## config.mk

```make
export PLATFORM = asap7
export DESIGN_NAME = uart_param_core
export DESIGN_NICKNAME = d
export VERILOG_FILES = /design/src/rtl/uart_param_pkg.sv /design/src/rtl/uart_sync_fifo.sv /design/src/rtl/uart_param_core.sv
export SDC_FILE = /design/constraint.sdc
export NUM_CORES = 1
export LEC_CHECK = 0
export BUFFER_PORTS_ARGS = -buffer_cell BUFx2_ASAP7_75t_R
export CORE_UTILIZATION = 60
export CORNER = BC
export DETAILED_ROUTE_END_ITERATION = 8
export HOLD_SLACK_MARGIN = 5.0
export PLACE_DENSITY = 0.79
export SLEW_MARGIN = 20
export SYNTH_ARGS = -nofsm -noshare
export SYNTH_HDL_FRONTEND = slang
export SYNTH_SLANG_ARGS = --single-unit
```

## constraint.sdc

```tcl
# times in ps, capacitances in fF
create_clock -name CLK -period 790 [get_ports CLK]
set_input_delay 0 -clock CLK [delete_from_list [all_inputs] [get_ports CLK]]
set_output_delay 0 -clock CLK [all_outputs]
set_load 2 [all_outputs]
```

## src/rtl/uart_param_pkg.sv

```systemverilog
// rtl/uart_param_pkg.sv - shared UART FSM states, frame-format encodings and oversample limits
package uart_param_pkg;

  typedef enum logic [2:0] {
    ST_IDLE,
    ST_START,
    ST_DATA,
    ST_PARITY,
    ST_STOP
  } uart_state_e;

  typedef enum logic [1:0] {
    DBITS_5 = 2'd0,
    DBITS_6 = 2'd1,
    DBITS_7 = 2'd2,
    DBITS_8 = 2'd3
  } data_bits_e;

  localparam int OVS_MIN = 8;
  localparam int OVS_MAX = 16;

  // Forces the oversample ratio into the supported even range.
  function automatic int ovs_legal(input int ovs);
    if (ovs < OVS_MIN) return OVS_MIN;
    if (ovs > OVS_MAX) return OVS_MAX;
    return (ovs / 2) * 2;
  endfunction

  function automatic logic [3:0] frame_bits(input logic [1:0] enc);
    return 4'd5 + {2'b00, enc};
  endfunction

  function automatic logic [7:0] frame_mask(input logic [1:0] enc);
    return 8'hFF >> (2'd3 - enc);
  endfunction

endpackage

```

## src/rtl/uart_sync_fifo.sv

```systemverilog
// rtl/uart_sync_fifo.sv - synchronous FIFO with zero-latency head output and occupancy count
module uart_sync_fifo #(
  parameter int WIDTH = 8,
  parameter int DEPTH = 16
) (
  input  logic                     clk,
  input  logic                     reset,
  input  logic                     wr_en,
  input  logic [WIDTH-1:0]         wr_data,
  input  logic                     rd_en,
  output logic [WIDTH-1:0]         rd_data,
  output logic [$clog2(DEPTH):0]   level
);

  localparam int AW = $clog2(DEPTH);
  localparam int LW = AW + 1;

  logic [WIDTH-1:0] mem [DEPTH];
  logic [AW-1:0]    wr_ptr_q, wr_ptr_d;
  logic [AW-1:0]    rd_ptr_q, rd_ptr_d;
  logic [LW-1:0]    level_q, level_d;
  logic             full, empty, do_wr, do_rd;

  // A read paired with a write is honoured even at the empty/full boundaries.
  always_comb begin
    empty    = (level_q == '0);
    full     = (level_q == LW'(DEPTH));
    do_wr    = wr_en && (!full || rd_en);
    do_rd    = rd_en && (!empty || wr_en);
    wr_ptr_d = do_wr ? wr_ptr_q + 1'b1 : wr_ptr_q;
    rd_ptr_d = do_rd ? rd_ptr_q + 1'b1 : rd_ptr_q;
    level_d  = level_q;
    if (do_wr && !do_rd) begin
      level_d = level_q + 1'b1;
    end else if (do_rd && !do_wr) begin
      level_d = level_q - 1'b1;
    end
    rd_data = empty ? '0 : mem[rd_ptr_q];
    level   = level_q;
  end

  always_ff @(posedge clk) begin
    if (do_wr) begin
      mem[wr_ptr_q] <= wr_data;
    end
  end

  always_ff @(posedge clk) begin
    if (reset) begin
      wr_ptr_q <= '0;
      rd_ptr_q <= '0;
      level_q  <= '0;
    end else begin
      wr_ptr_q <= wr_ptr_d;
      rd_ptr_q <= rd_ptr_d;
      level_q  <= level_d;
    end
  end

endmodule

```

## src/rtl/uart_param_core.sv

```systemverilog
// rtl/uart_param_core.sv - UART with TX/RX FIFOs, runtime frame format and shared baud tick
module uart_param_core
  import uart_param_pkg::*;
#(
  parameter int FIFO_DEPTH = 16,
  parameter int BAUD_W     = 16,
  parameter int OVERSAMPLE = 16
) (
  input  logic                          CLK,
  input  logic                          RESET,
  input  logic [BAUD_W-1:0]             BAUD_DIV,
  input  logic [1:0]                    DATA_BITS,
  input  logic                          PARITY_EN,
  input  logic                          ODD_N_EVEN,
  input  logic                          STOP2,
  input  logic [7:0]                    TX_DATA,
  input  logic                          TX_WR,
  output logic                          TX_FULL,
  output logic                          TX_EMPTY,
  output logic                          TX,
  input  logic                          RX,
  output logic [7:0]                    RX_DATA,
  output logic                          RX_PERR,
  output logic                          RX_FERR,
  input  logic                          RX_RD,
  output logic                          RX_EMPTY,
  output logic                          OVERFLOW,
  input  logic                          OVF_CLR,
  output logic [$clog2(FIFO_DEPTH):0]   RX_LEVEL
);

  localparam int              LW      = $clog2(FIFO_DEPTH) + 1;
  localparam int              OVS     = ovs_legal(OVERSAMPLE);
  localparam logic [4:0]      OS_LAST = 5'(OVS - 1);
  localparam logic [4:0]      OS_MID  = 5'(OVS / 2 - 1);

  logic [BAUD_W-1:0] baud_cnt_q, baud_cnt_d;
  logic              tick;

  always_comb begin
    tick       = (baud_cnt_q >= BAUD_DIV);
    baud_cnt_d = tick ? '0 : baud_cnt_q + 1'b1;
  end

  // ---------------- transmitter ----------------
  logic [7:0]    tx_head;
  logic [LW-1:0] tx_level;
  logic          tx_push, tx_pop, tx_load, tx_bit_end, tx_fifo_empty;

  uart_state_e tx_state_q, tx_state_d;
  logic [4:0]  tx_os_q, tx_os_d;
  logic [2:0]  tx_bit_q, tx_bit_d;
  logic [7:0]  tx_shift_q, tx_shift_d;
  logic [3:0]  tx_nbits_q, tx_nbits_d;
  logic        tx_par_en_q, tx_par_en_d;
  logic        tx_par_q, tx_par_d;
  logic        tx_stop2_q, tx_stop2_d;
  logic        tx_stop_idx_q, tx_stop_idx_d;

  assign tx_fifo_empty = (tx_level == '0);
  assign TX_FULL       = (tx_level == LW'(FIFO_DEPTH));
  assign tx_push       = TX_WR && !TX_FULL;
  assign TX_EMPTY      = tx_fifo_empty && (tx_state_q == ST_IDLE);

  uart_sync_fifo #(.WIDTH(8), .DEPTH(FIFO_DEPTH)) u_tx_fifo (
    .clk     (CLK),
    .reset   (RESET),
    .wr_en   (tx_push),
    .wr_data (TX_DATA),
    .rd_en   (tx_pop),
    .rd_data (tx_head),
    .level   (tx_level)
  );

  always_comb begin
    tx_state_d    = tx_state_q;
    tx_os_d       = tx_os_q;
    tx_bit_d      = tx_bit_q;
    tx_shift_d    = tx_shift_q;
    tx_nbits_d    = tx_nbits_q;
    tx_par_en_d   = tx_par_en_q;
    tx_par_d      = tx_par_q;
    tx_stop2_d    = tx_stop2_q;
    tx_stop_idx_d = tx_stop_idx_q;
    tx_pop        = 1'b0;
    tx_load       = 1'b0;
    tx_bit_end    = tick && (tx_os_q == OS_LAST);
    if (tx_state_q != ST_IDLE && tick) begin
      tx_os_d = tx_bit_end ? '0 : tx_os_q + 5'd1;
    end
    case (tx_state_q)
      ST_IDLE:   tx_load = !tx_fifo_empty;
      ST_START:  if (tx_bit_end) tx_state_d = ST_DATA;
      ST_DATA: begin
        if (tx_bit_end) begin
          tx_shift_d = {1'b0, tx_shift_q[7:1]};
          tx_bit_d   = tx_bit_q + 3'd1;
          if ({1'b0, tx_bit_q} == tx_nbits_q - 4'd1) begin
            tx_state_d = tx_par_en_q ? ST_PARITY : ST_STOP;
          end
        end
      end
      ST_PARITY: if (tx_bit_end) tx_state_d = ST_STOP;
      ST_STOP: begin
        if (tx_bit_end) begin
          if (tx_stop2_q && !tx_stop_idx_q) begin
            tx_stop_idx_d = 1'b1;
          end else if (!tx_fifo_empty) begin
            tx_load = 1'b1;
          end else begin
            tx_state_d = ST_IDLE;
          end
        end
      end
      default:   tx_state_d = ST_IDLE;
    endcase
    // Frame format is captured at pop so later config writes cannot disturb it.
    if (tx_load) begin
      tx_pop        = 1'b1;
      tx_state_d    = ST_START;
      tx_os_d       = '0;
      tx_bit_d      = '0;
      tx_stop_idx_d = 1'b0;
      tx_nbits_d    = frame_bits(DATA_BITS);
      tx_shift_d    = tx_head & frame_mask(DATA_BITS);
      tx_par_d      = (^(tx_head & frame_mask(DATA_BITS))) ^ ODD_N_EVEN;
      tx_par_en_d   = PARITY_EN;
      tx_stop2_d    = STOP2;
    end
  end

  always_comb begin
    case (tx_state_q)
      ST_START:  TX = 1'b0;
      ST_DATA:   TX = tx_shift_q[0];
      ST_PARITY: TX = tx_par_q;
      default:   TX = 1'b1;
    endcase
  end

  // ---------------- receiver ----------------
  logic [9:0]    rx_head, rx_entry;
  logic [LW-1:0] rx_level;
  logic          rx_push, rx_sample, rx_fall, rx_full;

  uart_state_e rx_state_q, rx_state_d;
  logic        rx_s1_q, rx_s1_d, rx_s2_q, rx_s2_d, rx_prev_q, rx_prev_d;
  logic [4:0]  rx_os_q, rx_os_d;
  logic [2:0]  rx_bit_q, rx_bit_d;
  logic [7:0]  rx_data_q, rx_data_d;
  logic [3:0]  rx_nbits_q, rx_nbits_d;
  logic        rx_par_en_q, rx_par_en_d;
  logic        rx_odd_q, rx_odd_d;
  logic        rx_perr_q, rx_perr_d;
  logic        ovf_q, ovf_d;

  assign rx_full  = (rx_level == LW'(FIFO_DEPTH));
  assign rx_fall  = rx_prev_q && !rx_s2_q;
  assign rx_entry = {~rx_s2_q, rx_perr_q, rx_data_q};
  assign RX_DATA  = rx_head[7:0];
  assign RX_PERR  = rx_head[8];
  assign RX_FERR  = rx_head[9];
  assign RX_EMPTY = (rx_level == '0);
  assign RX_LEVEL = rx_level;
  assign OVERFLOW = ovf_q;

  uart_sync_fifo #(.WIDTH(10), .DEPTH(FIFO_DEPTH)) u_rx_fifo (
    .clk     (CLK),
    .reset   (RESET),
    .wr_en   (rx_push),
    .wr_data (rx_entry),
    .rd_en   (RX_RD),
    .rd_data (rx_head),
    .level   (rx_level)
  );

  always_comb begin
    rx_s1_d     = RX;
    rx_s2_d     = rx_s1_q;
    rx_prev_d   = rx_s2_q;
    rx_state_d  = rx_state_q;
    rx_os_d     = rx_os_q;
    rx_bit_d    = rx_bit_q;
    rx_data_d   = rx_data_q;
    rx_nbits_d  = rx_nbits_q;
    rx_par_en_d = rx_par_en_q;
    rx_odd_d    = rx_odd_q;
    rx_perr_d   = rx_perr_q;
    rx_push     = 1'b0;
    // First sample lands half a bit in; every later one a full bit after it.
    rx_sample   = tick && (rx_os_q == ((rx_state_q == ST_START) ? OS_MID : OS_LAST));
    if (rx_state_q != ST_IDLE && tick) begin
      rx_os_d = rx_sample ? '0 : rx_os_q + 5'd1;
    end
    case (rx_state_q)
      ST_IDLE: begin
        if (rx_fall) begin
          rx_state_d  = ST_START;
          rx_os_d     = '0;
          rx_bit_d    = '0;
          rx_data_d   = '0;
          rx_perr_d   = 1'b0;
          rx_nbits_d  = frame_bits(DATA_BITS);
          rx_par_en_d = PARITY_EN;
          rx_odd_d    = ODD_N_EVEN;
        end
      end
      ST_START:  if (rx_sample) rx_state_d = rx_s2_q ? ST_IDLE : ST_DATA;
      ST_DATA: begin
        if (rx_sample) begin
          rx_data_d[rx_bit_q] = rx_s2_q;
          rx_bit_d            = rx_bit_q + 3'd1;
          if ({1'b0, rx_bit_q} == rx_nbits_q - 4'd1) begin
            rx_state_d = rx_par_en_q ? ST_PARITY : ST_STOP;
          end
        end
      end
      ST_PARITY: begin
        if (rx_sample) begin
          rx_perr_d  = rx_s2_q != ((^rx_data_q) ^ rx_odd_q);
          rx_state_d = ST_STOP;
        end
      end
      ST_STOP: begin
        if (rx_sample) begin
          rx_push    = 1'b1;
          rx_state_d = ST_IDLE;
        end
      end
      default:   rx_state_d = ST_IDLE;
    endcase
    ovf_d = ovf_q;
    if (OVF_CLR) ovf_d = 1'b0;
    if (rx_push && rx_full && !RX_RD) ovf_d = 1'b1;
  end

  always_ff @(posedge CLK) begin
    if (RESET) begin
      baud_cnt_q    <= '0;
      tx_state_q    <= ST_IDLE;
      tx_os_q       <= '0;
      tx_bit_q      <= '0;
      tx_shift_q    <= '0;
      tx_nbits_q    <= 4'd8;
      tx_par_en_q   <= 1'b0;
      tx_par_q      <= 1'b0;
      tx_stop2_q    <= 1'b0;
      tx_stop_idx_q <= 1'b0;
      rx_s1_q       <= 1'b1;
      rx_s2_q       <= 1'b1;
      rx_prev_q     <= 1'b1;
      rx_state_q    <= ST_IDLE;
      rx_os_q       <= '0;
      rx_bit_q      <= '0;
      rx_data_q     <= '0;
      rx_nbits_q    <= 4'd8;
      rx_par_en_q   <= 1'b0;
      rx_odd_q      <= 1'b0;
      rx_perr_q     <= 1'b0;
      ovf_q         <= 1'b0;
    end else begin
      baud_cnt_q    <= baud_cnt_d;
      tx_state_q    <= tx_state_d;
      tx_os_q       <= tx_os_d;
      tx_bit_q      <= tx_bit_d;
      tx_shift_q    <= tx_shift_d;
      tx_nbits_q    <= tx_nbits_d;
      tx_par_en_q   <= tx_par_en_d;
      tx_par_q      <= tx_par_d;
      tx_stop2_q    <= tx_stop2_d;
      tx_stop_idx_q <= tx_stop_idx_d;
      rx_s1_q       <= rx_s1_d;
      rx_s2_q       <= rx_s2_d;
      rx_prev_q     <= rx_prev_d;
      rx_state_q    <= rx_state_d;
      rx_os_q       <= rx_os_d;
      rx_bit_q      <= rx_bit_d;
      rx_data_q     <= rx_data_d;
      rx_nbits_q    <= rx_nbits_d;
      rx_par_en_q   <= rx_par_en_d;
      rx_odd_q      <= rx_odd_d;
      rx_perr_q     <= rx_perr_d;
      ovf_q         <= ovf_d;
    end
  end

endmodule

```

# After elaboration in Yosys (flattened, before gate mapping)
# Memories as Yosys holds them, arrays and structs flattened. A register that Yosys moved wholly into a read port is not among the register bits.
# Cells that the tools add are included.
word_totals:
  ff_bits: 99
  ram_bits: 288
  inputBits: 35
  out_inout_bits: 20
  word_cells: 217
  memories: 2
op_classes:
  n_addsub: 17
  magnitude_cmp: 3
  n_eq_ne: 36
  n_shift: 1
  muxes: 64
  n_bitwise: 5
  reduce_logical: 60
memory_table:
  columns: ["memory", "words", "width", "read_ports", "rd_clocked_by_memory_dff", "wr", "line_no", "source"]
  rows:
  - ["u_rx_fifo.mem", 16, 10, 1, 1, 1, "uart_sync_fifo.sv:18", "logic [WIDTH-1:0] mem [DEPTH];"]
  - ["u_tx_fifo.mem", 16, 8, 1, 1, 1, "uart_sync_fifo.sv:18", null]
ops:
  columns: ["operator", "n"]
  rows:
  - ["3-bit 2-to-1 mux", 17]
  - ["8-bit 2-to-1 mux", 6]
  - ["5-bit 2-to-1 mux", 9]
  - ["3-bit case mux with 5 select lines", 2]
  - ["2-bit != test (second input constant)", 13]
  - ["5-bit by 1-bit adder with 5-bit output (second input constant)", 4]
  - ["4-bit 2-to-1 mux", 5]
  - ["1-bit logical AND", 19]
  - ["3-bit != test (second input constant)", 6]
  - ["16-bit by 1-bit adder with 16-bit output (second input constant)", 1]
  - ["4-bit by 1-bit adder with 4-bit output (second input constant)", 4]
  - ["16-bit greater-or-equal comparator", 1]
  - ["1-bit 2-to-1 mux", 16]
  - ["8-bit case mux with 2 select lines", 1]
  - ["8-bit AND reduction", 2]
  - ["8-bit XOR reduction", 2]
  - ["2-bit nonzero test", 7]
  - ["3-bit by 2-bit == test with 1-bit output (second input constant)", 4]
  - ["1-bit zero test", 11]
  - ["5-bit == test (second input constant)", 2]
  - ["5-bit zero test", 2]
  - ["10-bit 2-to-1 mux", 1]
  - ["5-bit by 1-bit subtractor with 5-bit output (second input constant)", 2]
  - ["3-bit AND reduction", 3]
  - ["30 further kinds", 46]

# Longest topological paths before layout
# Gate-level depths: netlist of run 1.
logic_depth:
  ltp_word: 12
  ltp_mapped: 15
  mapped_depth_nobuf: 14

# Cells and area by module
# Synthesis of run 1 repeated with hierarchy kept, for this count alone.
hier_totals:
  cells_unflattened: 2276
  hier_area_um2: 288.407
modules_own_cells:
  columns: ["mod", "instances", "cells_per_inst", "area_each_um2", "seq_area_each_um2"]
  rows:
  - ["uart_sync_fifo at u_rx_fifo", 1, 955, 120.650, 51.613]
  - ["uart_sync_fifo at u_tx_fifo", 1, 810, 103.299, 42.282]
  - ["uart_param_core", 1, 511, 64.458, 21.287]

# Worst setup path after synthesis of run 1
# Ideal clock, no wire load.
synth_timing:
  path_type: "flip-flop to flip-flop"
  from: "register baud_cnt_q[0]"
  to: "register u_rx_fifo.level_q[3] (netlist: u_rx_fifo.level[3])"
  setup_ps: 15.0
  t_arrival_ps: 367.0
  path_slack_ps: 407.9
  stages_incl_launch_ff: 15
  path_cell_list: "DFFHQNx1 OA211x2 OA221x2 OA211x2 OA211x2 OR2x2 OR4x1 OR2x6 INVx3 FAx1 FAx1 OR3x1 OA21x2 XNOR2x2 AND2x2"
synth_between:
  elab_chain_len: 9
  elab_cells_between_ends: 13
synth_lines:
  columns: ["element", "line_no", "source"]
  rows:
  - ["start, declared", "uart_param_core.sv:37", "logic [BAUD_W-1:0] baud_cnt_q, baud_cnt_d;"]
  - ["start signal, assigned", "uart_param_core.sv:262", "baud_cnt_q <= baud_cnt_d;"]
  - ["16-bit greater-or-equal comparator *", "uart_param_core.sv:41", "tick = (baud_cnt_q >= BAUD_DIV);"]
  - ["1-bit logical AND *", "uart_param_core.sv:191", "rx_sample = tick && (rx_os_q == ((rx_state_q == ST_START) ? OS_MID : OS_LAST));"]
  - ["1-bit 2-to-1 mux *", "uart_param_core.sv:225", "if (rx_sample) begin"]
  - ["1-bit 2-to-1 mux *", "uart_param_core.sv:195", "case (rx_state_q)"]
  - ["1-bit logical OR", "uart_sync_fifo.sv:29", "do_rd = rd_en && (!empty || wr_en);"]
  - ["1-bit logical AND", "uart_sync_fifo.sv:29", null]
  - ["1-bit zero test", "uart_sync_fifo.sv:33", "if (do_wr && !do_rd) begin"]
  - ["1-bit logical AND", "uart_sync_fifo.sv:33", null]
  - ["5-bit 2-to-1 mux or 2-bit nonzero test (tied branches)", null, null]
  - ["end signal, assigned", "uart_sync_fifo.sv:56", "level_q <= level_d;"]
  - ["end, declared", "uart_sync_fifo.sv:21", "logic [LW-1:0] level_q, level_d;"]
# Mark *: on every way between the ends. The rest lies on a longest branch, timed or not.
# A chain may end at the register's enable or synchronous reset.

# Worst setup path after layout of run 1
layout_timing:
  from: "register baud_cnt_q[0]"
  to: "register u_tx_fifo.level_q[3] (netlist: u_tx_fifo.level[3])"
layout_between:
  elab_chain_len: 10
  elab_cells_between_ends: 14
layout_lines:
  columns: ["element", "line_no", "source"]
  rows:
  - ["16-bit greater-or-equal comparator *", "uart_param_core.sv:41", null]
  - ["1-bit logical AND *", "uart_param_core.sv:87", "tx_bit_end = tick && (tx_os_q == OS_LAST);"]
  - ["1-bit 2-to-1 mux *", "uart_param_core.sv:105", "if (tx_bit_end) begin"]
  - ["1-bit case mux with 2 select lines *", "uart_param_core.sv:91", "case (tx_state_q)"]
  - ["1-bit 2-to-1 mux *", "uart_param_core.sv:118", "if (tx_load) begin"]
  - ["1-bit logical OR", "uart_sync_fifo.sv:28", "do_wr = wr_en && (!full || rd_en);"]
  - ["1-bit logical AND", "uart_sync_fifo.sv:28", null]
  - ["1-bit zero test", "uart_sync_fifo.sv:35", "end else if (do_rd && !do_wr) begin"]
  - ["1-bit logical AND", "uart_sync_fifo.sv:35", null]
  - ["2-bit nonzero test (no source line)", null, null]
  - ["end signal, assigned", "uart_sync_fifo.sv:56", null]
  - ["end, declared", "uart_sync_fifo.sv:21", null]
# Marked as above.

==> results of run 1 <==
[state kept, by name, summed over array words and instances, names as in the netlist, 8 cells and up, named ones only]
| signal | cells |
|---|---|
| tx_shift_q | 8 |
| rx_data_q | 8 |
| u_tx_fifo.mem | 128 |
| u_rx_fifo.mem | 160 |
| baud_cnt_q | 16 |
[where the power goes]
part           internal (uW)  switching (uW)
logic                    542             443
registers                898            83.5
clock network            344             273
[kinds of logic after synthesis]
| kind of cell | after synthesis | synth area share |
|---|---|---|
| XOR/XNOR | 44 | 0.0250 |
| AO/OA/AOI/OAI | 593 | 0.225 |
| adder cells (fa/ha/maj) | 6 | 0.00380 |
| flip-flops | 395 | 0.405 |
| AND/OR/NAND/NOR | 845 | 0.266 |
| buffers and inverters | 347 | 0.0747 |
[cells in the final DEF (no fill, tap or decap), drive strengths merged, types with 2 or more instances in the layout]
master / count
DFFHQN: 395
NAND2: 280
INV: 193
BUF: 184
AO21: 174
NOR2: 167
OA211: 157
AND2: 141
OA21: 118
AND3: 101
AOI21: 94
OR3: 92
XNOR2: 35
OR2: 29
OAI21: 15
AND4: 12
OR4: 11
XOR2: 9
OR5: 8
OA22: 7
OA33: 6
AO32: 4
AO211: 4
AOI22: 4
FA: 4
AND5: 4
OAI22: 3
MAJ: 2
AOI211: 2
[path summary, 6_finish.rpt]
path                  from            endpoint  slack, ps  cells after the start
max          baud_cnt_q[0]  u_tx_fifo.level[3]        339                     14
min reg2reg        rx_s1_q           rx_prev_d         24                      1
min           DATA_BITS[0]       rx_nbits_q[0]         10                      7
max reg2reg  baud_cnt_q[0]  u_tx_fifo.level[3]        339                     14
[layer usage]
layer	up-vias	share of wire
M1	7461	-
M2	10200	0.40
M3	856	0.51
M4	83	0.069
M5	0	0.022
M6	0	0
M7	-	0
[what timing repair did]
action                                 CTS  global route
endpoints found under the hold margin  183             0
hold buffers                            92             0
setup buffers                            0             0
[stage by stage]
step / cell area, sq um / cells / util / setup WS [ps] / power (uW)
final: 298 / 2421 / 0.635 / 339 / 2580
after global placement: 280 / 2290 / 0.598 / 348 / 1950
after detailed placement: 281 / 2292 / 0.599 / 339 / 1960
after global routing: 298 / 2421 / 0.635 / 322 / 2650
after floorplan: 284 / 2230 / - / 408 / 1850
after CTS: 298 / 2421 / 0.635 / 341 / 2580
[layout make-up]
class,count,area (sq um)
Timing Repair Buffer,153,11.7
Tap cell,160,4.67
Sequential cell,395,115
Clock inverter,6,0.816
Multi-Input combinational cell,1488,148
Inverter,188,8.27
Fill cell,2339,171
Clock buffer,31,9.33
[worst min-delay path: cells and delay by family]
family / cells / cell delay, ps
buffers and inverters: 6 / 69
AO/OA/AOI/OAI: 1 / 21
==> impl_metrics.toml, run 1 <==
[synthesis]
synth_top_area_cell = "DFFHQNx1"
synthTopCellsByArea = "DFFHQNx1, NAND2x1, OA211x2, AO21x1, NOR2x1"
syn_avg_cell_area_sq_um = 0.127
synth_cells = 2230
yosysMostFrequentCell = "DFFHQNx1"
ys_async_sr_fraction = 0
synth_top_flop_cell = "DFFHQNx1"
yosysSeqAreaShare = 0.405
synth.cell_area_sq_um = 284
ys_warn_count = 1
ys_top_cells_by_count = "DFFHQNx1, NAND2x1, INVx1"
synth_nets = 2269
yosysTopAreaCellShare = 0.405
synth_cell_type_count = 47
ys_ff_latch = 395

[grt]
gr-usage-m4 = 0.0137
grt_use_total = 0.108
grt-ovfl-total = 0
grt_max_degree = 65
grt_pass1_vias = 17100
grt_busiest_layer = "M2"
grt_use_m2 = 0.255
grt_pass1_wl_mm = 8.23
grt_use_m3 = 0.237

[sta]
relSlewSlack = 0.395
rsz0062_at_grt = "false"
worst_slew_pin_slew_ps = 194
skew_ps = 7.56
timing.fmax_mhz = 2220
hold_violations = 0
hold_ws_ps = 10.2
setup_tns_ps = 0
maxSlewViolCount = 0
period_share = 0.571
setup_viol = 0
finalCriticalPeriod_ps = 451

[die]
die_h_um = 23.8
core_sq_um = 469
num_rows = 80
pin_count = 55
die_area_sq_um = 565
dieWidth_um = 23.8
start_util = 0.606

[route]
totalWireLength_mm = 5.15
dr_wl_m4_um = 355
wl_m3_mm = 2.64
wl_m2_mm = 2.04
drt_first_iter_violations = 402
firstDrtPassIters = 4
via_per_inst = 7.67
route.antenna.remaining_nets = 0
wl_per_cell_um = 2.13
vias = 18600
drc_errors = 0

[clock_tree]
cts_inserted_buffers = 21
root_buffer = "BUFx8"
cts_sinks = 395
clk_latency_ps = 70
cts-htree-levels = 1
clockBufferDepth = 3
cts_tree = "done"
clk_pin_slew_ps = 15
cts-resized-gates = 0

[placement]
io_buffers = 54
place_congestion = 0.539
dpl.hpwl_mm = 3.36

[worst_setup_path]
crit_family = "simple AND/OR/NAND/NOR gates"
crit_slowest_cell = "NOR2x1"
endpoint_kind = "flip-flop"
crit_path_start_kind = "flip-flop"
crit_required_ps = 850
critPathKind = "flip-flop to flip-flop"
cp_num_buf_inv = 1
worstPathArrival_ps = 511
worstPathMaxFanout = 25
crit_chain = "OA211x2 -> OA221x2 -> OA211x2 -> OA211x2 -> NOR2x1 -> NOR2x1 -> AND2x2 -> FAx1 -> INVx1 -> FAx1 -> AND3x1 -> AO21x1 -> XNOR2x2 -> AND2x2"
slowest_delay_ps = 63
cpMostUsedCell = "OA211x2"

[cells_and_area]
drive_gt1_frac = 0.315
antenna_cells = 0
area_growth_pct = 4.79
nets = 2286

[run]
cap_violations = 0

[worst_hold_path]
hold_class = "input pin to flip-flop"

[power_and_ir_drop]
leakage_uw = 0.206
power_density_mw_per_mm2 = 8670
ir_worst_vdd_v = 0.00427

[run_status]
status = "finished, final reports clean"
Note: power is estimated with default switching activity, not from simulation.
==> run 2, diff against run 1 <==
- clock period: 790 -> 435 ps (I/O delays scaled with it)
==> impl_metrics.toml, run 2 (synthesis results as in run 1) <==
[run_status]
status = "finished, final reports clean"

[sta]
setup_tns_ps = 0
worst_slew_pin_slew_ps = 188
finalCriticalPeriod_ps = 389
relSlewSlack = 0.414
hold_ws_ps = 8.15
hold_violations = 0
timing.fmax_mhz = 2570
maxSlewViolCount = 0
setup_viol = 0
rsz0062_at_grt = "false"
period_share = 0.893
skew_ps = 11.1

[worst_setup_path]
slowest_delay_ps = 51
cpMostUsedCell = "OA211x2"
crit_chain = "AO222x2 -> OA221x2 -> OA211x2 -> OA211x2 -> BUFx3 -> NOR2x2 -> AND5x2 -> AND3x1 -> NAND2x1 -> AND2x2 -> AOI21x1"
r2r_slack_ps = 46
crit_required_ps = 488
crit_slowest_cell = "DFFHQNx1"
worstPathArrival_ps = 441
r2r-end = "u_rx_fifo.mem[5][2]"
crit_path_start_kind = "flip-flop"
critPathKind = "flip-flop to flip-flop"
r2r_start = "baud_cnt_q[1]"
endpoint_kind = "flip-flop"
worstPathMaxFanout = 11
r2r_cells = 11

[clock_tree]
cts_sinks = 395
cts_tree = "done"
cts-htree-levels = 1
clk_pin_slew_ps = 16
cts_inserted_buffers = 21
root_buffer = "BUFx8"
cts_setup_buffers = 0
clockBufferDepth = 3
clk_latency_ps = 74

[cells_and_area]
nets = 2296
largest_reg_flops = 160
largest_registers = "u_rx_fifo.mem (160), u_tx_fifo.mem (128), baud_cnt_q (16)"
antenna_cells = 0
final_cell_mix = "DFFHQNx1, NAND2x1, INVx1"
top_register = "u_rx_fifo.mem"
post-route-util = 0.634
fill_cells = 2443
area_growth_pct = 4.56
drive_gt1_frac = 0.318
layout_commonest_cell = "DFFHQNx1"

[grt]
grt_max_degree = 64
grt_busiest_layer = "M2"
grt_use_total = 0.110
grt_use_m2 = 0.261
gr-usage-m4 = 0.0168
grt_pass1_vias = 17100
grt_pass1_wl_mm = 8.36
grt-ovfl-total = 0
grt_use_m3 = 0.240

[power_and_ir_drop]
p_int_uw = 3150
ir_worst_vdd_v = 0.00927
switching_power_uw = 1450
switching_share = 0.316
leakage_uw = 0.205
power_density_mw_per_mm2 = 15500
p_total_uw = 4600
pwr-share-clk = 0.224
p_comb_frac = 0.388
p_seq_frac = 0.388

[route]
wl_per_cell_um = 2.15
via_per_inst = 7.71
vias = 18800
drt_first_iter_violations = 393
firstDrtPassIters = 4
route.antenna.remaining_nets = 0
totalWireLength_mm = 5.23
drc_errors = 0

[die]
pin_count = 55
num_rows = 80
dieWidth_um = 23.8
start_util = 0.606
die_h_um = 23.8
core_sq_um = 469
die_area_sq_um = 565

[placement]
dpl.hpwl_mm = 3.42
io_buffers = 54
place_congestion = 0.552

[run]
cap_violations = 0

[worst_hold_path]
hold_end = "u_tx_fifo.level[2]"
hold_start = "TX_WR"
hold_depth = 6
hold_class = "input pin to flip-flop"
run 2: what timing repair did:
item / 4_1_cts / 5_1_grt
hold endpoints to repair: 183 / 0
gates resized for setup: 0 / 0
hold buffers: 90 / 0
run 2: worst max path at each step:
| stage | startpoint | end | cells past startpoint |
|---|---|---|---|
| detailed placement | baud_cnt_q[7] | u_rx_fifo.level[3] | 14 |
| global route | flip-flop | RX_FERR | 7 |
| global placement | baud_cnt_q[0] | u_rx_fifo.level[3] | 14 |
| CTS | baud_cnt_q[0] | u_rx_fifo.mem[5][2] | 11 |
| floorplan | baud_cnt_q[0] | u_rx_fifo.level[3] | 14 |
| finish | baud_cnt_q[1] | u_rx_fifo.mem[5][2] | 11 |
run 2: critical path: cells and delay by family (launching register included):
family	cells	cell delay, ps
compound gates	5	124
buf+inv	1	23
flops	1	51
simple gates	5	163
run 2: power by group through the flow:
stage	sequential, uW	clock, uW	combinational (uW)
global route	1790	1070	1860
global placement	1830	0	1720
floorplan	1790	0	1570
finish	1790	1030	1790
CTS	1790	1030	1780
detailed placement	1830	0	1740
run 2: cell type report:
cell class                 count  area (sq um)  share of cell area
clock buffer                  28          8.02              0.0270
tap                          160          4.67              0.0157
clock inverter                 9         0.758             0.00255
inverter                     188          8.27              0.0278
sequential                   395           115               0.388
multi-input combinational   1488           148               0.497
timing repair buffer         163          12.5              0.0419
run 2: per-layer routing:
metal  wire [um]  up-vias
M6             0        0
M3          2690      811
M2          2070    10400
M1             -     7481
M7             0        -
M5            97        0
M4           366       82
run 2: through the flow:
stage                     cells  setup WS, ps  instance area (sq um)
after floorplan            2230          52.9                    284
after global placement     2304          57.8                    282
after detailed placement   2304          52.0                    282
after CTS                  2431          50.5                    297
after global routing       2431          35.8                    297
final                      2431          46.4                    297
